--- src/rtl/core_pkg.sv ---
// Shared core types: XLEN, the canonical NOP, fetch entry layout and counter sizing.
package core_pkg;

    localparam int XLEN = 32;
    localparam logic [31:0] NOP_INSTR = 32'h0000_0013;

    typedef struct packed {
        logic [XLEN-1:0] pc;
        logic [31:0]     instr;
        logic            err;
    } fetch_entry_t;

    // Width needed to hold a count in the range 0..depth inclusive.
    function automatic int cnt_width(input int depth);
        return $clog2(depth + 1);
    endfunction

endpackage

--- src/rtl/sync_fifo.sv ---
// Generic synchronous FIFO with flush, occupancy count and a registered head entry.
// Storage is a plain array so it can map onto distributed or block RAM.
module sync_fifo
    import core_pkg::cnt_width;
#(
    parameter type T          = logic [7:0],
    parameter int  DEPTH      = 4,
    localparam int CW         = cnt_width(DEPTH),
    localparam int AW         = (DEPTH > 1) ? $clog2(DEPTH) : 1
) (
    input  logic          clk,
    input  logic          rst,
    input  logic          flush_i,
    input  logic          push_i,
    input  T              wdata_i,
    input  logic          pop_i,
    output T              head_o,
    output logic [CW-1:0] count_o,
    output logic          full_o,
    output logic          empty_o
);

    T              mem [DEPTH];
    T              head_q, head_d;
    logic [AW-1:0] wr_ptr_q, wr_ptr_d;
    logic [AW-1:0] rd_ptr_q, rd_ptr_d;
    logic [CW-1:0] count_q, count_d;
    logic          do_push, do_pop;

    assign empty_o = (count_q == '0);
    assign full_o  = (count_q == CW'(DEPTH));
    assign count_o = count_q;
    assign head_o  = head_q;

    // A full FIFO still accepts a push when the head leaves in the same cycle.
    assign do_pop  = pop_i && !empty_o;
    assign do_push = push_i && (!full_o || do_pop);

    always_comb begin
        wr_ptr_d = wr_ptr_q;
        rd_ptr_d = rd_ptr_q;
        count_d  = count_q + CW'(do_push) - CW'(do_pop);
        head_d   = head_q;
        if (do_push) wr_ptr_d = wr_ptr_q + AW'(1);
        if (do_pop)  rd_ptr_d = rd_ptr_q + AW'(1);

        // Head tracks the oldest entry; the pushed word goes straight to it
        // whenever it becomes the only entry.
        if (flush_i || count_d == '0) begin
            head_d   = '0;
        end else if (empty_o || (do_pop && count_q == CW'(1))) begin
            head_d   = wdata_i;
        end else if (do_pop) begin
            head_d   = mem[rd_ptr_q + AW'(1)];
        end

        if (flush_i) begin
            wr_ptr_d = '0;
            rd_ptr_d = '0;
            count_d  = '0;
        end
    end

    always_ff @(posedge clk) begin
        if (do_push && !flush_i) mem[wr_ptr_q] <= wdata_i;
    end

    always_ff @(posedge clk) begin
        if (rst) begin
            wr_ptr_q <= '0;
            rd_ptr_q <= '0;
            count_q  <= '0;
            head_q   <= '0;
        end else begin
            wr_ptr_q <= wr_ptr_d;
            rd_ptr_q <= rd_ptr_d;
            count_q  <= count_d;
            head_q   <= head_d;
        end
    end

endmodule

--- src/rtl/if_prefetch_queue.sv ---
// Instruction prefetch queue: credit-limited fetch requests, in-order responses into a FIFO,
// stale-response discard after redirects. Build option IF_PFQ_PERF_EN enables perf counters.
module if_prefetch_queue
    import core_pkg::cnt_width;
#(
    parameter int              XLEN     = 32,
    parameter int              DEPTH    = 4,
    parameter logic [XLEN-1:0] RESET_PC = '0
) (
    input  logic            clk,
    input  logic            rst,
    input  logic            redirect_i,
    input  logic [XLEN-1:0] redirect_pc_i,
    output logic            imem_req_o,
    output logic [XLEN-1:0] imem_addr_o,
    input  logic            imem_gnt_i,
    input  logic            imem_rvalid_i,
    input  logic [31:0]     imem_rdata_i,
    input  logic            imem_err_i,
    output logic            valid_o,
    input  logic            ready_i,
    output logic [XLEN-1:0] pc_o,
    output logic [31:0]     instr_o,
    output logic            err_o,
    output logic [31:0]     perf_fetched_o,
    output logic [31:0]     perf_discarded_o
);

    localparam int CW = cnt_width(DEPTH);

    typedef struct packed {
        logic [XLEN-1:0] pc;
        logic [31:0]     instr;
        logic            err;
    } entry_t;

    logic [XLEN-1:0] fetch_pc_q, fetch_pc_d;
    logic [XLEN-1:0] resp_pc_q, resp_pc_d;
    logic [CW-1:0]   outstanding_q, outstanding_d;
    logic [CW-1:0]   discard_q, discard_d;
    logic [CW-1:0]   fifo_count;
    logic            fifo_full, fifo_empty;
    logic [CW:0]     in_use;
    logic [XLEN-1:0] redirect_pc_aligned;
    logic            grant, resp_keep, fifo_pop;
    entry_t          push_entry, head;

    // Slots already spoken for: queued entries plus responses still to be kept.
    assign in_use     = {1'b0, fifo_count} + {1'b0, outstanding_q} - {1'b0, discard_q};
    assign imem_req_o = !rst && !redirect_i && !fifo_full && (in_use < (CW+1)'(DEPTH));
    assign imem_addr_o = fetch_pc_q;
    assign grant      = imem_req_o && imem_gnt_i;

    assign redirect_pc_aligned = redirect_pc_i & ~(XLEN'(3));
    assign resp_keep  = imem_rvalid_i && (discard_q == '0) && !redirect_i;
    assign fifo_pop   = valid_o && ready_i && !redirect_i;
    assign push_entry = '{pc: resp_pc_q, instr: imem_rdata_i, err: imem_err_i};

    always_comb begin
        outstanding_d = outstanding_q + CW'(grant) - CW'(imem_rvalid_i);
        fetch_pc_d    = fetch_pc_q;
        resp_pc_d     = resp_pc_q;
        discard_d     = discard_q;
        if (redirect_i) begin
            fetch_pc_d = redirect_pc_aligned;
            resp_pc_d  = redirect_pc_aligned;
            // Everything still in flight belongs to the old stream.
            discard_d  = outstanding_q - CW'(imem_rvalid_i);
        end else begin
            if (grant)                                 fetch_pc_d = fetch_pc_q + XLEN'(4);
            if (imem_rvalid_i && discard_q != '0)      discard_d  = discard_q - CW'(1);
            if (resp_keep)                             resp_pc_d  = resp_pc_q + XLEN'(4);
        end
    end

    always_ff @(posedge clk) begin
        if (rst) begin
            fetch_pc_q    <= RESET_PC;
            resp_pc_q     <= RESET_PC;
            outstanding_q <= '0;
            discard_q     <= '0;
        end else begin
            fetch_pc_q    <= fetch_pc_d;
            resp_pc_q     <= resp_pc_d;
            outstanding_q <= outstanding_d;
            discard_q     <= discard_d;
        end
    end

    sync_fifo #(
        .T     (entry_t),
        .DEPTH (DEPTH)
    ) u_fifo (
        .clk     (clk),
        .rst     (rst),
        .flush_i (redirect_i),
        .push_i  (resp_keep),
        .wdata_i (push_entry),
        .pop_i   (fifo_pop),
        .head_o  (head),
        .count_o (fifo_count),
        .full_o  (fifo_full),
        .empty_o (fifo_empty)
    );

    assign valid_o = !fifo_empty;
    assign pc_o    = head.pc;
    assign instr_o = head.instr;
    assign err_o   = head.err;

`ifdef IF_PFQ_PERF_EN
    logic        resp_drop;
    logic [31:0] perf_fetched_q, perf_discarded_q;

    // Responses landing in a redirect cycle belong to the abandoned stream.
    assign resp_drop = imem_rvalid_i && !resp_keep;

    always_ff @(posedge clk) begin
        if (rst) begin
            perf_fetched_q   <= '0;
            perf_discarded_q <= '0;
        end else begin
            perf_fetched_q   <= perf_fetched_q + 32'(resp_keep);
            perf_discarded_q <= perf_discarded_q + 32'(resp_drop);
        end
    end

    assign perf_fetched_o   = perf_fetched_q;
    assign perf_discarded_o = perf_discarded_q;
`else
    assign perf_fetched_o   = '0;
    assign perf_discarded_o = '0;
`endif

endmodule

--- config.mk ---
export PLATFORM = ihp-sg13g2
export DESIGN_NAME = if_prefetch_queue
export DESIGN_NICKNAME = d
export VERILOG_FILES = /design/src/rtl/core_pkg.sv /design/src/rtl/sync_fifo.sv /design/src/rtl/if_prefetch_queue.sv
export SDC_FILE = /design/constraint.sdc
export NUM_CORES = 1
export LEC_CHECK = 0
export ABC_AREA = 1
export BUFFER_PORTS_ARGS = -buffer_cell sg13g2_buf_2
export CELL_PAD_IN_SITES_DETAIL_PLACEMENT = 1
export CELL_PAD_IN_SITES_GLOBAL_PLACEMENT = 2
export CORE_MARGIN = 24
export CORE_UTILIZATION = 41
export DETAILED_ROUTE_END_ITERATION = 8
export PLACE_DENSITY = 0.95
export SYNTH_ARGS = -nofsm -noshare
export SYNTH_HDL_FRONTEND = slang
export SYNTH_SLANG_ARGS = --single-unit
--- constraint.sdc ---
create_clock -name clk -period 4.03 [get_ports clk]
set_clock_uncertainty 0.2 [all_clocks]
set_input_delay 0.2015 -clock clk [delete_from_list [all_inputs] [get_ports clk]]
set_output_delay 0.2015 -clock clk [all_outputs]
set_load 0.02 [all_outputs]
======== Word-level counts from Yosys, hierarchy flattened ========
Memory sizes are Yosys's and may differ from the RTL's.
Cells that the tools add are included.
cells by class
  add/subtract/negate cells ............... 12
  $lt $le $gt $ge ......................... 1
  eq/ne operators ......................... 2
  mux-type cells .......................... 10
  reductions and logical operators ........ 30
operators with widths
  kind                                                         number
  2-to-1 mux 65 bit                                            2
  2-to-1 mux 32 bit                                            4
  adder 32 x 3 -> 32 bit (second input constant)               2
  logical AND 1 bit                                            13
  zero test 3 bit                                              3
  subtractor 3 x 1 -> 3 bit                                    3
  nonzero test 2 bit                                           4
  adder 3 x 1 -> 3 bit                                         2
  2-to-1 mux 3 bit                                             2
  adder 2 x 1 -> 2 bit (second input constant)                 2
  adder 3 x 3 -> 4 bit                                         1
  zero test 1 bit                                              4
  less-than comparator 4 x 3 -> 1 bit (second input constant)  1
  OR reduction 2 bit                                           2
  subtractor 4 x 3 -> 4 bit                                    1
  == test 3 x 1 -> 1 bit (second input constant)               1
  == test 3 bit (second input constant)                        1
  logical OR 1 bit                                             3
  nonzero test 3 bit                                           1
  subtractor 3 x 1 -> 3 bit (second input constant)            1
  2-to-1 mux 1 bit                                             2
storage, ports and cells
  register bits after elaboration ......... 142
  bits in writable memories ............... 260
  bits of input ports ..................... 71
  output and inout bits ................... 163
  memories kept ........................... 1
memory list
  name        words  width  rd ports  clocked after Yosys merged registers in  wr ports  line             source
  u_fifo.mem  4      65     1         0                                        1         sync_fifo.sv:23  T mem [DEPTH];

======== Depth between registers and ports, before layout ========
Gate-level depths: netlist (run 1).
  word-level depth ........................ 12
  mapped depth ............................ 25

======== By module ========
Synthesis (run 1) repeated with hierarchy kept, for this count alone.
second synthesis, totals
  cells, all modules ...................... 2212
  area total of the unflattened synthesis .. 35835.4 µm²
modules (own cells, without submodules)
  module             times used  cells an instance  area an instance (µm²)  sequential area each (µm²)
  sync_fifo          1           1616               28016.9                 16264.3
  if_prefetch_queue  1           596                7818.5                  3233.3

======== Worst setup path after synthesis (run 1) ========
No wires, ideal clock.
  path kind ............................... register -> register
  from .................................... register fetch_pc_q[2] (netlist: imem_addr_o[2])
  to ...................................... register fetch_pc_q[31] (netlist: imem_addr_o[31])
  library setup time ...................... 0.124 ns
  data arrival time ....................... 2.278 ns
  required time ........................... 3.706 ns
  slack ................................... 1.427 ns
  cell stages (with the launch flop) ...... 26
  cell sequence ........................... dfrbpq_1 -> buf_8 -> nand2_2 -> nor2b_2 -> nand2_2 -> nor2b_2 -> nand3_1 -> nor2b_2 -> nand2_2 -> nor2b_2 -> nand3_1 -> buf_4 -> nor3_2 -> nand4_1 -> buf_4 -> nor3_2 -> nand3_1 -> buf_4 -> nor3_2 -> nand3_1 -> buf_4 -> nor3_2 -> nand2_2 -> nand2b_1 -> nand3_1 -> a21oi_2
on the way
  cells in the longest elaborated chain, start to end .. 3
ends and longest elaborated chain
  what                    line                     source
  from (decl)             if_prefetch_queue.sv:37  logic [XLEN-1:0] fetch_pc_q, fetch_pc_d;
  from (signal assigned)  if_prefetch_queue.sv:83  fetch_pc_q <= fetch_pc_d;
  adder 32 x 3 -> 32 bit  if_prefetch_queue.sv:70  if (grant) fetch_pc_d = fetch_pc_q + XLEN'(4);
  2-to-1 mux 32 bit       if_prefetch_queue.sv:70
  2-to-1 mux 32 bit       if_prefetch_queue.sv:64  if (redirect_i) begin
No other way between the ends. The select of a mux whose other input is x is not followed.
A chain may end at the register's enable or synchronous reset.

======== Final worst setup path (run 1) ========
  from .................................... input redirect_i
  to ...................................... register u_fifo.head_q (netlist bit u_fifo.head_o[22])
on the way
  cells in the longest elaborated chain, start to end .. 10
ends and longest elaborated chain
  what                          line                                              source
  from (decl)                   if_prefetch_queue.sv:12                           input logic redirect_i,
  zero test 1 bit               if_prefetch_queue.sv:55, if_prefetch_queue.sv:56
  logical AND 1 bit             if_prefetch_queue.sv:56                           assign fifo_pop = valid_o && ready_i && !redirect_i;
  logical AND 1 bit             sync_fifo.sv:36                                   assign do_pop = pop_i && !empty_o;
  logical OR 1 bit              sync_fifo.sv:37                                   assign do_push = push_i && (!full_o || do_pop);
  logical AND 1 bit             sync_fifo.sv:37
  adder 3 x 1 -> 3 bit          sync_fifo.sv:42                                   count_d = count_q + CW'(do_push) - CW'(do_pop);
  subtractor 3 x 1 -> 3 bit     sync_fifo.sv:42
  zero test 3 bit               sync_fifo.sv:49                                   if (flush_i || count_d == '0) begin
  logical OR 1 bit              sync_fifo.sv:49
  OR reduction 2 bit (no line)  n/a
  to (signal assigned)          sync_fifo.sv:73                                   head_q <= '0;
  to (signal assigned)          sync_fifo.sv:78                                   head_q <= head_d;
  to (decl)                     sync_fifo.sv:24                                   T head_q, head_d;
Several ways; a longest one is shown, not always the timed one.

==> results of run 1 <==
## cell usage after synthesis
master,n,share of area [%]
sg13g2_a21o_1,4,0.15
sg13g2_a21oi_1,133,3.5
sg13g2_a21oi_2,2,0.084
sg13g2_a221oi_1,9,0.38
sg13g2_a22oi_1,91,2.8
sg13g2_and2_1,5,0.13
sg13g2_buf_1,239,5.0
sg13g2_buf_2,4,0.10
sg13g2_buf_4,8,0.33
sg13g2_buf_8,4,0.27
sg13g2_dfrbpq_1,388,55
sg13g2_inv_1,119,1.9
sg13g2_inv_2,2,0.042
sg13g2_nand2_1,529,11
sg13g2_nand2_2,6,0.19
sg13g2_nand2b_1,77,2.0
sg13g2_nand2b_2,1,0.042
sg13g2_nand3_1,146,3.8
sg13g2_nand3b_1,6,0.22
sg13g2_nand4_1,71,2.2
sg13g2_nor2_1,47,0.98
sg13g2_nor2b_1,8,0.21
sg13g2_nor2b_2,4,0.15
sg13g2_nor3_1,7,0.18
sg13g2_nor3_2,10,0.47
sg13g2_nor4_1,1,0.031
sg13g2_o21ai_1,310,8.1
sg13g2_tiehi,1,0.021
sg13g2_tielo,1,0.021
sg13g2_xnor2_1,11,0.46
sg13g2_xor2_1,9,0.38
## routing by layer
layer | wire length (µm) | share of wire [%] | up-vias | GRT usage, %
Metal1 | - | - | 8822 | -
Metal2 | 46800 | 55 | 7972 | 24.0
Metal3 | 36200 | 43 | 274 | 14.6
Metal4 | 1860 | 2.2 | 0 | 0.102
Metal5 | 0 | 0 | - | 0
## per-stage QoR
| step | setup slack (ps) | total power, mW | utilization [%] | instance area (µm²) |
|---|---|---|---|---|
| 5_1_grt | 436 | 10.6 | 51.8 | 43200 |
| 2_1_floorplan | 1430 | 6.45 | - | 38000 |
| 3_5_place_dp | 806 | 6.73 | 47.0 | 39300 |
| 6_report | 679 | 10.3 | 51.8 | 43200 |
| 3_3_place_gp | 889 | 6.67 | 47.0 | 39300 |
| 4_1_cts | 740 | 10.3 | 51.8 | 43200 |
## flip-flops by register name, summed over array words and instances, names as in the netlist
name / count
discard_q: 3
u_fifo.mem: 252
u_fifo.count_o: 3
u_fifo.wr_ptr_q: 2
u_fifo.rd_ptr_q: 2
resp_pc_q: 30
u_fifo.head_o: 63
imem_addr_o: 30
outstanding_q: 3
## layout make-up
cell class	count	share of cell area [%]
inverters	121	1.53
tie cells	456	7.65
multi-input cells	1487	30.2
repair buffers	462	9.85
flip-flops and latches	388	44.0
clock buffers	65	6.82
clock inverters	1	0.0252
## cell families (layout without fill, tap and decap cells)
logic type / after synthesis / count (layout) / share of synthesized area, %
compound gates: 549 / 549 / 15.0
flops: 388 / 388 / 54.8
simple gates: 918 / 918 / 21.7
other cells: 2 / 456 / 0.0418
buf+inv: 376 / 649 / 7.62
xor+xnor: 20 / 20 / 0.836
## layout by cell type (no fill, tap or decap), drive strengths merged, types with 4 or more instances in the layout
cell type / instances
a221oi: 9
and2: 5
tielo: 68
tiehi: 388
dlygate4sd3: 63
a21oi: 135
a22oi: 91
nand2: 535
xor2: 9
inv: 122
dfrbpq: 388
nor3: 17
nand3b: 6
nand2b: 78
nor2: 47
nand3: 146
xnor2: 11
o21ai: 310
buf: 464
nor2b: 12
a21o: 4
nand4: 71
## power by group through the flow
stage,registers [mW],clock network (mW),logic (mW)
after floorplan,5.87,0,0.578
after global placement,5.89,0,0.784
after detailed placement,5.91,0,0.825
after CTS,5.87,3.57,0.872
after global routing,5.89,3.71,0.992
final,5.87,3.55,0.883
## worst min path at each step
stage / endpoint / slack (ps) / start
after floorplan: u_fifo.mem[2][0] / 70 / u_fifo.mem[2][0]
after global routing: u_fifo.mem[1][30] / 40 / imem_rdata_i[29]
after global placement: u_fifo.mem[3][24] / 80 / u_fifo.mem[3][24]
after CTS: u_fifo.mem[2][15] / 7 / imem_rdata_i[14]
after detailed placement: u_fifo.mem[3][14] / 80 / u_fifo.mem[3][14]
final: u_fifo.mem[2][15] / 50 / imem_rdata_i[14]
## critical path, cell delays in order
cell and delay, ps:
sg13g2_dlygate4sd3_1 360, sg13g2_buf_2 120, sg13g2_inv_1 80, sg13g2_nand2_1 110, sg13g2_a21oi_1 190, sg13g2_inv_1 110, sg13g2_nor2_1 120, sg13g2_inv_1 100
sg13g2_nand2_1 70, sg13g2_nand2_1 100, sg13g2_nand2_1 70, sg13g2_nor2b_1 140, sg13g2_xnor2_1 110, sg13g2_nor2_1 60, sg13g2_nor3_1 860, sg13g2_buf_8 280
sg13g2_buf_1 180, sg13g2_a21oi_1 70
==> summary.md, run 1 <==
| Metric | Value |
|---|---|
| Switching power summed over all nets | 1.90 mW |
| Internal Dissipation | 8.39 mW |
| End of the critical path | u_fifo.head_o[22] |
| Iteration count of the initial detailed-routing pass | 4 |
| Final hold violation count | 0 |
| Post-Syn Instances | approximately 2300 |
| Clk slew on worst S/H paths | 30 ps |
| Die boundary height | 339 µm |
| Classification of the worst-slack hold path | input port to flip-flop |
| Unrepaired setup endpoints after global routing | no |
| Register-to-register setup slack | 760 ps |
| Critical path required time | between 3000 and 4000 ps |
| Worst flop-to-flop path startpoint | discard_q[0] |
| Portion of the clock cycle consumed by the worst path in the final layout | between 80 and 90% |
| Filler cells | 5741 |
| Std-Cell Rows | 76 |
| Synth cell types | 31 |
| CTS sink count | 388 |
| Transition time at the pin with the least slew margin | 1110 ps |
| Critical path capture point type | flip-flop |
| Floorplan die area | 115000 µm² |
| Area occupied by registers | 19000 µm² |
| Relative contribution of combinational cells to total power | 8.6% |
| Setup Viol. Count Final | 0 |
| Worst Path Max Fanout | 8 |
| Register area share after synthesis | between 50% and 60% |
| Vias per Instance | 5.73 |
| Maximum frequency from static timing analysis | 298 MHz |
| Worst VDD drop | 0.00491 V |
| Clock insertion delay at the later pin of the skew report | 290 ps |
| Placed insts | roughly 2900 |
| Post-Route Hold Slack | 47.9 ps |
| Number of buffers inserted by post-CTS setup repair | 0 |
| Final Non-Filler Cells | 2980 |
| Layout-stage area growth over the synthesis result | 24.6% |
| Wire length of the first global-routing pass | 130 mm |
| Maximum buffer depth of the clock tree | 3 |
| Number of global-route vias before repair | ~18000 |
| TritonCTS clock tree | done |
| Fraction of final layout cells with drive strength greater than 1 | 8.69% |
| Number of antenna violations at the first check in global routing | 0 |
| Leakage power | 2450 nW |
| Global-route usage over all layers | 9.43% |
| Synthesized area per cell | 15.4 µm² |
| FF-to-FF End | u_fifo.head_o[22] |
| Power Density | 238 nW/µm² |
| Number of cells traversed by the worst register-to-register path | 17 |
| Switching share of power | 18.5% |
| Setup Crit Path Kind | input port to flip-flop |
| Routability congestion estimate from global placement | a little over 0.5 |
| Synthesis-stage register bit count | 388 |
| Synth Warn # | 1 |
| Layout Nets | 3045 |
| Clock root buffer master | sg13g2_buf_16 |
| CP Launch Type | input port |
| Hold Buf Count CTS | 63 |
| Tightest slew margin relative to the limit | 55.8% |
| Min Tclk post-route | 3350 ps |
| Total standard cell area after synthesis | 34700 µm² |
| Tapcells inserted | 0 |
| DRC Markers | 0 |
| Clock group share of total power | 34.4% |
| Number of vias in the routed layout | between 15000 and 20000 |
| Number of violations reported at the end of detailed-routing iteration 0 | 702 |
| Crit path from | redirect_i |
| Count of input and output buffers | 163 |
| TritonCTS Buffers | 58 |
| Hold Path Depth | 3 |
| Post-detailed-route wirelength per cell | 28.5 µm |
| Maximum capacitance violations | 0 |
| H-tree depth | 3 |
| Final WL | 84.8 mm |
| Placeable core area | 83600 µm² |
| Max-fanout violation count | 0 |
| Diode insertion count for antenna repair | 0 |
| Result of the run | finished, final reports clean |
| Multi-input gate area in the final layout | 13000 µm² |
| Die Span X | 339 µm |
| Aggregate global routing overflow | 0 |
| Initial standard-cell utilization of the core | 41.5% |
| DP Wirelength | between 60 and 70 mm |
| Final-report max-slew violation count | 0 |
| Antenna viol nets, final | 0 |
| WP data arrival | 3310 ps |
| Boundary Pins | 234 |
| Setup Total Neg Slack | 0 ps |
| Count of instances resized after the clock tree is built | 0 |
| Pin count of the biggest net entering global routing | 9 |
| Sequential share of power | 57.0% |
Note: power is estimated with default switching activity, not from simulation.
==> run 2, diff against run 1 <==
--- a/config.mk
+++ b/config.mk
@@ -10,9 +10,9 @@
 export CELL_PAD_IN_SITES_DETAIL_PLACEMENT = 1
 export CELL_PAD_IN_SITES_GLOBAL_PLACEMENT = 2
 export CORE_MARGIN = 24
-export CORE_UTILIZATION = 41
+export CORE_UTILIZATION = 38
 export DETAILED_ROUTE_END_ITERATION = 8
-export PLACE_DENSITY = 0.95
+export PLACE_DENSITY = 0.89
 export SYNTH_ARGS = -nofsm -noshare
 export SYNTH_HDL_FRONTEND = slang
 export SYNTH_SLANG_ARGS = --single-unit
==> constraint.sdc (replaced) <==
create_clock -name clk -period 3.3 [get_ports clk]
set_clock_uncertainty 0.2 [all_clocks]
set_input_delay 0.165 -clock clk [delete_from_list [all_inputs] [get_ports clk]]
set_output_delay 0.165 -clock clk [all_outputs]
set_load 0.02 [all_outputs]
==> run 2 against run 1 <==
Compared with the run above: non-clock buffer count increased by 15; highest routed layer unchanged; global-route usage fell by 0.74 points; design area is 0.50% higher.
==> summary.md, run 2 (synthesis gave the netlist of run 1 again) <==
| Metric | Value |
|---|---|
| Post-Route Hold Slack | 30.5 ps (was 47.9 ps) |
| Largest register by flop count | u_fifo.mem (unchanged) |
| Multi-input gate area in the final layout | 13000 µm² (unchanged) |
| Routed Metal4 length | 1.48 mm (was 1.86 mm) |
| Std-Cell Rows | 79 (was 76) |
| Portion of the clock cycle consumed by the worst path in the final layout | around 90% |
| Count of input and output buffers | 163 (unchanged) |
| Post-route worst setup slack | 270 ps (was 679 ps) |
| Critical path required time | 3260 ps (was 3990 ps) |
| Post-Place Worst Slack | 299 ps (was 806 ps) |
| Setup Crit Path Kind | flip-flop to flip-flop (was input port to flip-flop) |
| Total Metal3 wirelength after detailed routing | 36.8 mm (was 36.2 mm) |
| CP Launch Type | flip-flop (was input port) |
| Initial standard-cell utilization of the core | 38.5% (was 41.5%) |
| Number of flip-flops in the largest register | 252 (unchanged) |
| Number of antenna violations at the first check in global routing | 0 (unchanged) |
| Vias per Instance | 5.62 (was 5.73) |
| Clk slew on worst S/H paths | 30 ps (about the same) |
| Most frequent CP cell | sg13g2_nand3_1 (was sg13g2_nand2_1) |
| Result of the run | finished, final reports clean (unchanged) |
| Floorplan die area | 123000 µm² (was 115000 µm²) |
| Power Density | 289 nW/µm² (was 238 nW/µm²) |
| Placed insts | 2855 (was 2851) |
| Setup Viol. Count Final | 0 (unchanged) |
| Worst VDD drop | 0.0103 V (was 0.00491 V) |
| DRC Markers | 0 (unchanged) |
| Wire length of the first global-routing pass | 127 mm (was 130 mm) |
| Clock insertion delay at the later pin of the skew report | 290 ps (about the same) |
| Metal2 demand-to-capacity share in global routing | 21.0% (was 24.0%) |
| Iteration count of the initial detailed-routing pass | 4 (unchanged) |
| Critical path capture point type | flip-flop (unchanged) |
| Tightest slew margin relative to the limit | 68.0% (was 55.8%) |
| Tapcells inserted | 0 (unchanged) |
| Count of instances resized after the clock tree is built | 0 (unchanged) |
| Overall power | 12.6 mW (was 10.3 mW) |
| Number of vias in the routed layout | 16800 (was 17100) |
| Fraction of final layout cells with drive strength greater than 1 | 9.18% (was 8.69%) |
| WP data arrival | 2990 ps (was 3310 ps) |
| Wire length on Metal2 | 44.5 mm (was 46.8 mm) |
| Routability congestion estimate from global placement | 0.517 (was 0.519) |
| Min Tclk post-route | 3030 ps |
| Area occupied by registers | 19000 µm² (unchanged) |
| TritonCTS clock tree | done (unchanged) |
| Post-detailed-route wirelength per cell | 27.7 µm (was 28.5 µm) |
| Metal3 Use GR | 14.2% (was 14.6%) |
| Classification of the worst-slack hold path | input port to flip-flop (unchanged) |
| Number of violations reported at the end of detailed-routing iteration 0 | 600 (was 702) |
| Unrepaired setup endpoints after global routing | no (unchanged) |
| Transition time at the pin with the least slew margin | 802 ps (was 1110 ps) |
| Maximum frequency from static timing analysis | 330 MHz |
| Die Span X | 350 µm (was 339 µm) |
| Routing layer with the top usage in global route | Metal2 (unchanged) |
| Aggregate global routing overflow | 0 (unchanged) |
| Final WL | 82.8 mm (was 84.8 mm) |
| Maximum capacitance violations | 0 (unchanged) |
| Layout Nets | 3060 (was 3045) |
| Filler cells | 6234 (was 5741) |
| CTS sink count | 388 (unchanged) |
| Cell at the slowest stage of the critical path | sg13g2_dfrbpq_1 (was sg13g2_nor3_1) |
| Boundary Pins | 234 (unchanged) |
| Fraction of Metal4 tracks used by global routing | 0.228% (was 0.102%) |
| H-tree depth | 3 (unchanged) |
| DP Wirelength | 64.6 mm (was 65.7 mm) |
| Clock root buffer master | sg13g2_buf_16 (unchanged) |
| Longest individual stage delay on the worst path | 240 ps (was 860 ps) |
| Die boundary height | 350 µm (was 339 µm) |
| Setup Total Neg Slack | 0 ps (unchanged) |
| Maximum buffer depth of the clock tree | 3 (unchanged) |
| Most common cell after layout, fill and taps aside | sg13g2_nand2_1 (unchanged) |
| Antenna viol nets, final | 0 (unchanged) |
| CP Cell Sequence | nand2_2, nor2b_2, nand2_2, nor2b_2, nand3_1, nor2b_2, nand2_2, nor2b_2, nand3_1, nor3_2, nand4_1, nor3_2, nand3_1, nor3_2, nand3_1, nor2_1, nand2_2, nand2b_1, nand3_1, a21oi_1 (was dlygate4sd3_1, buf_2, inv_1, nand2_1, a21oi_1, inv_1, nor2_1, inv_1, nand2_1, nand2_1, nand2_1, nor2b_1, xnor2_1, nor2_1, nor3_1, buf_8, buf_1, a21oi_1) |
| Final hold violation count | 0 (unchanged) |
| Global-route usage over all layers | 8.69% (was 9.43%) |
| TritonCTS Buffers | 58 (unchanged) |
| Max-fanout violation count | 0 (unchanged) |
| Layout-stage area growth over the synthesis result | 25.2% (was 24.6%) |
| Diode insertion count for antenna repair | 0 (unchanged) |
| Placeable core area | 90200 µm² (was 83600 µm²) |
| Worst Path Max Fanout | 5 (was 8) |
| Leakage power | 2870 nW (was 2450 nW) |
| Final Non-Filler Cells | 2995 (was 2980) |
| Final-report max-slew violation count | 0 (unchanged) |
| Top library cells by usage in the layout, fill and taps aside | sg13g2_nand2_1 (529), sg13g2_dfrbpq_1 (388), sg13g2_tiehi (388) (unchanged) |
| Pin count of the biggest net entering global routing | 9 (unchanged) |
| Number of global-route vias before repair | 18100 (about the same) |
[run 2: worst paths after layout]
path                           from                  to  depth (start not counted)  slack (ps)
setup / recovery     imem_addr_o[2]     imem_addr_o[29]                         20         270
hold / removal              ready_i  u_fifo.rd_ptr_q[0]                          4          30
setup reg to reg     imem_addr_o[2]     imem_addr_o[29]                         20         270
hold reg to reg   u_fifo.mem[3][29]   u_fifo.mem[3][29]                          2          90
[run 2: power breakdown]
| group | internal (mW) | switching, mW | total (mW) |
|---|---|---|---|
| Clock | 2.86 | 1.47 | 4.33 |
| Sequential | 6.99 | 0.174 | 7.16 |
| Combinational | 0.403 | 0.666 | 1.07 |
| Total | 10.3 | 2.31 | 12.6 |
[run 2: final cells by class]
cell class	count	area share (%)
flip-flops and latches	388	43.7
clock buffers	65	6.78
clock inverters	1	0.0250
repair buffers	477	10.3
tie cells	456	7.61
inverters	121	1.52
multi-input cells	1487	30.0
[run 2: critical path: cells and delay by family (launching register included)]
kind / cells / cell delay (ps)
and+or+nand+nor: 19 / 2410
DFF: 1 / 240
AOI/OAI and AO/OA: 1 / 70
[run 2: stage by stage]
| step | utilization [%] | instance area [µm²] |
|---|---|---|
| after floorplan | - | 38000 |
| after global placement | 43.6 | 39300 |
| after detailed placement | 43.6 | 39300 |
| after CTS | 48.2 | 43400 |
| after global routing | 48.2 | 43500 |
| final | 48.2 | 43500 |
[run 2: timing repair]
item / 4_1_cts / 5_1_grt
setup endpoints to repair: 0 / 6
hold endpoints to repair: 198 / 0
setup buffers: 0 / 5
hold buffers: 69 / 0
[run 2: per-layer routing]
| layer | share of wire [%] | vias to the layer above |
|---|---|---|
| Metal1 | - | 8835 |
| Metal5 | 0 | - |
| Metal4 | 1.8 | 0 |
| Metal3 | 44 | 185 |
| Metal2 | 54 | 7822 |
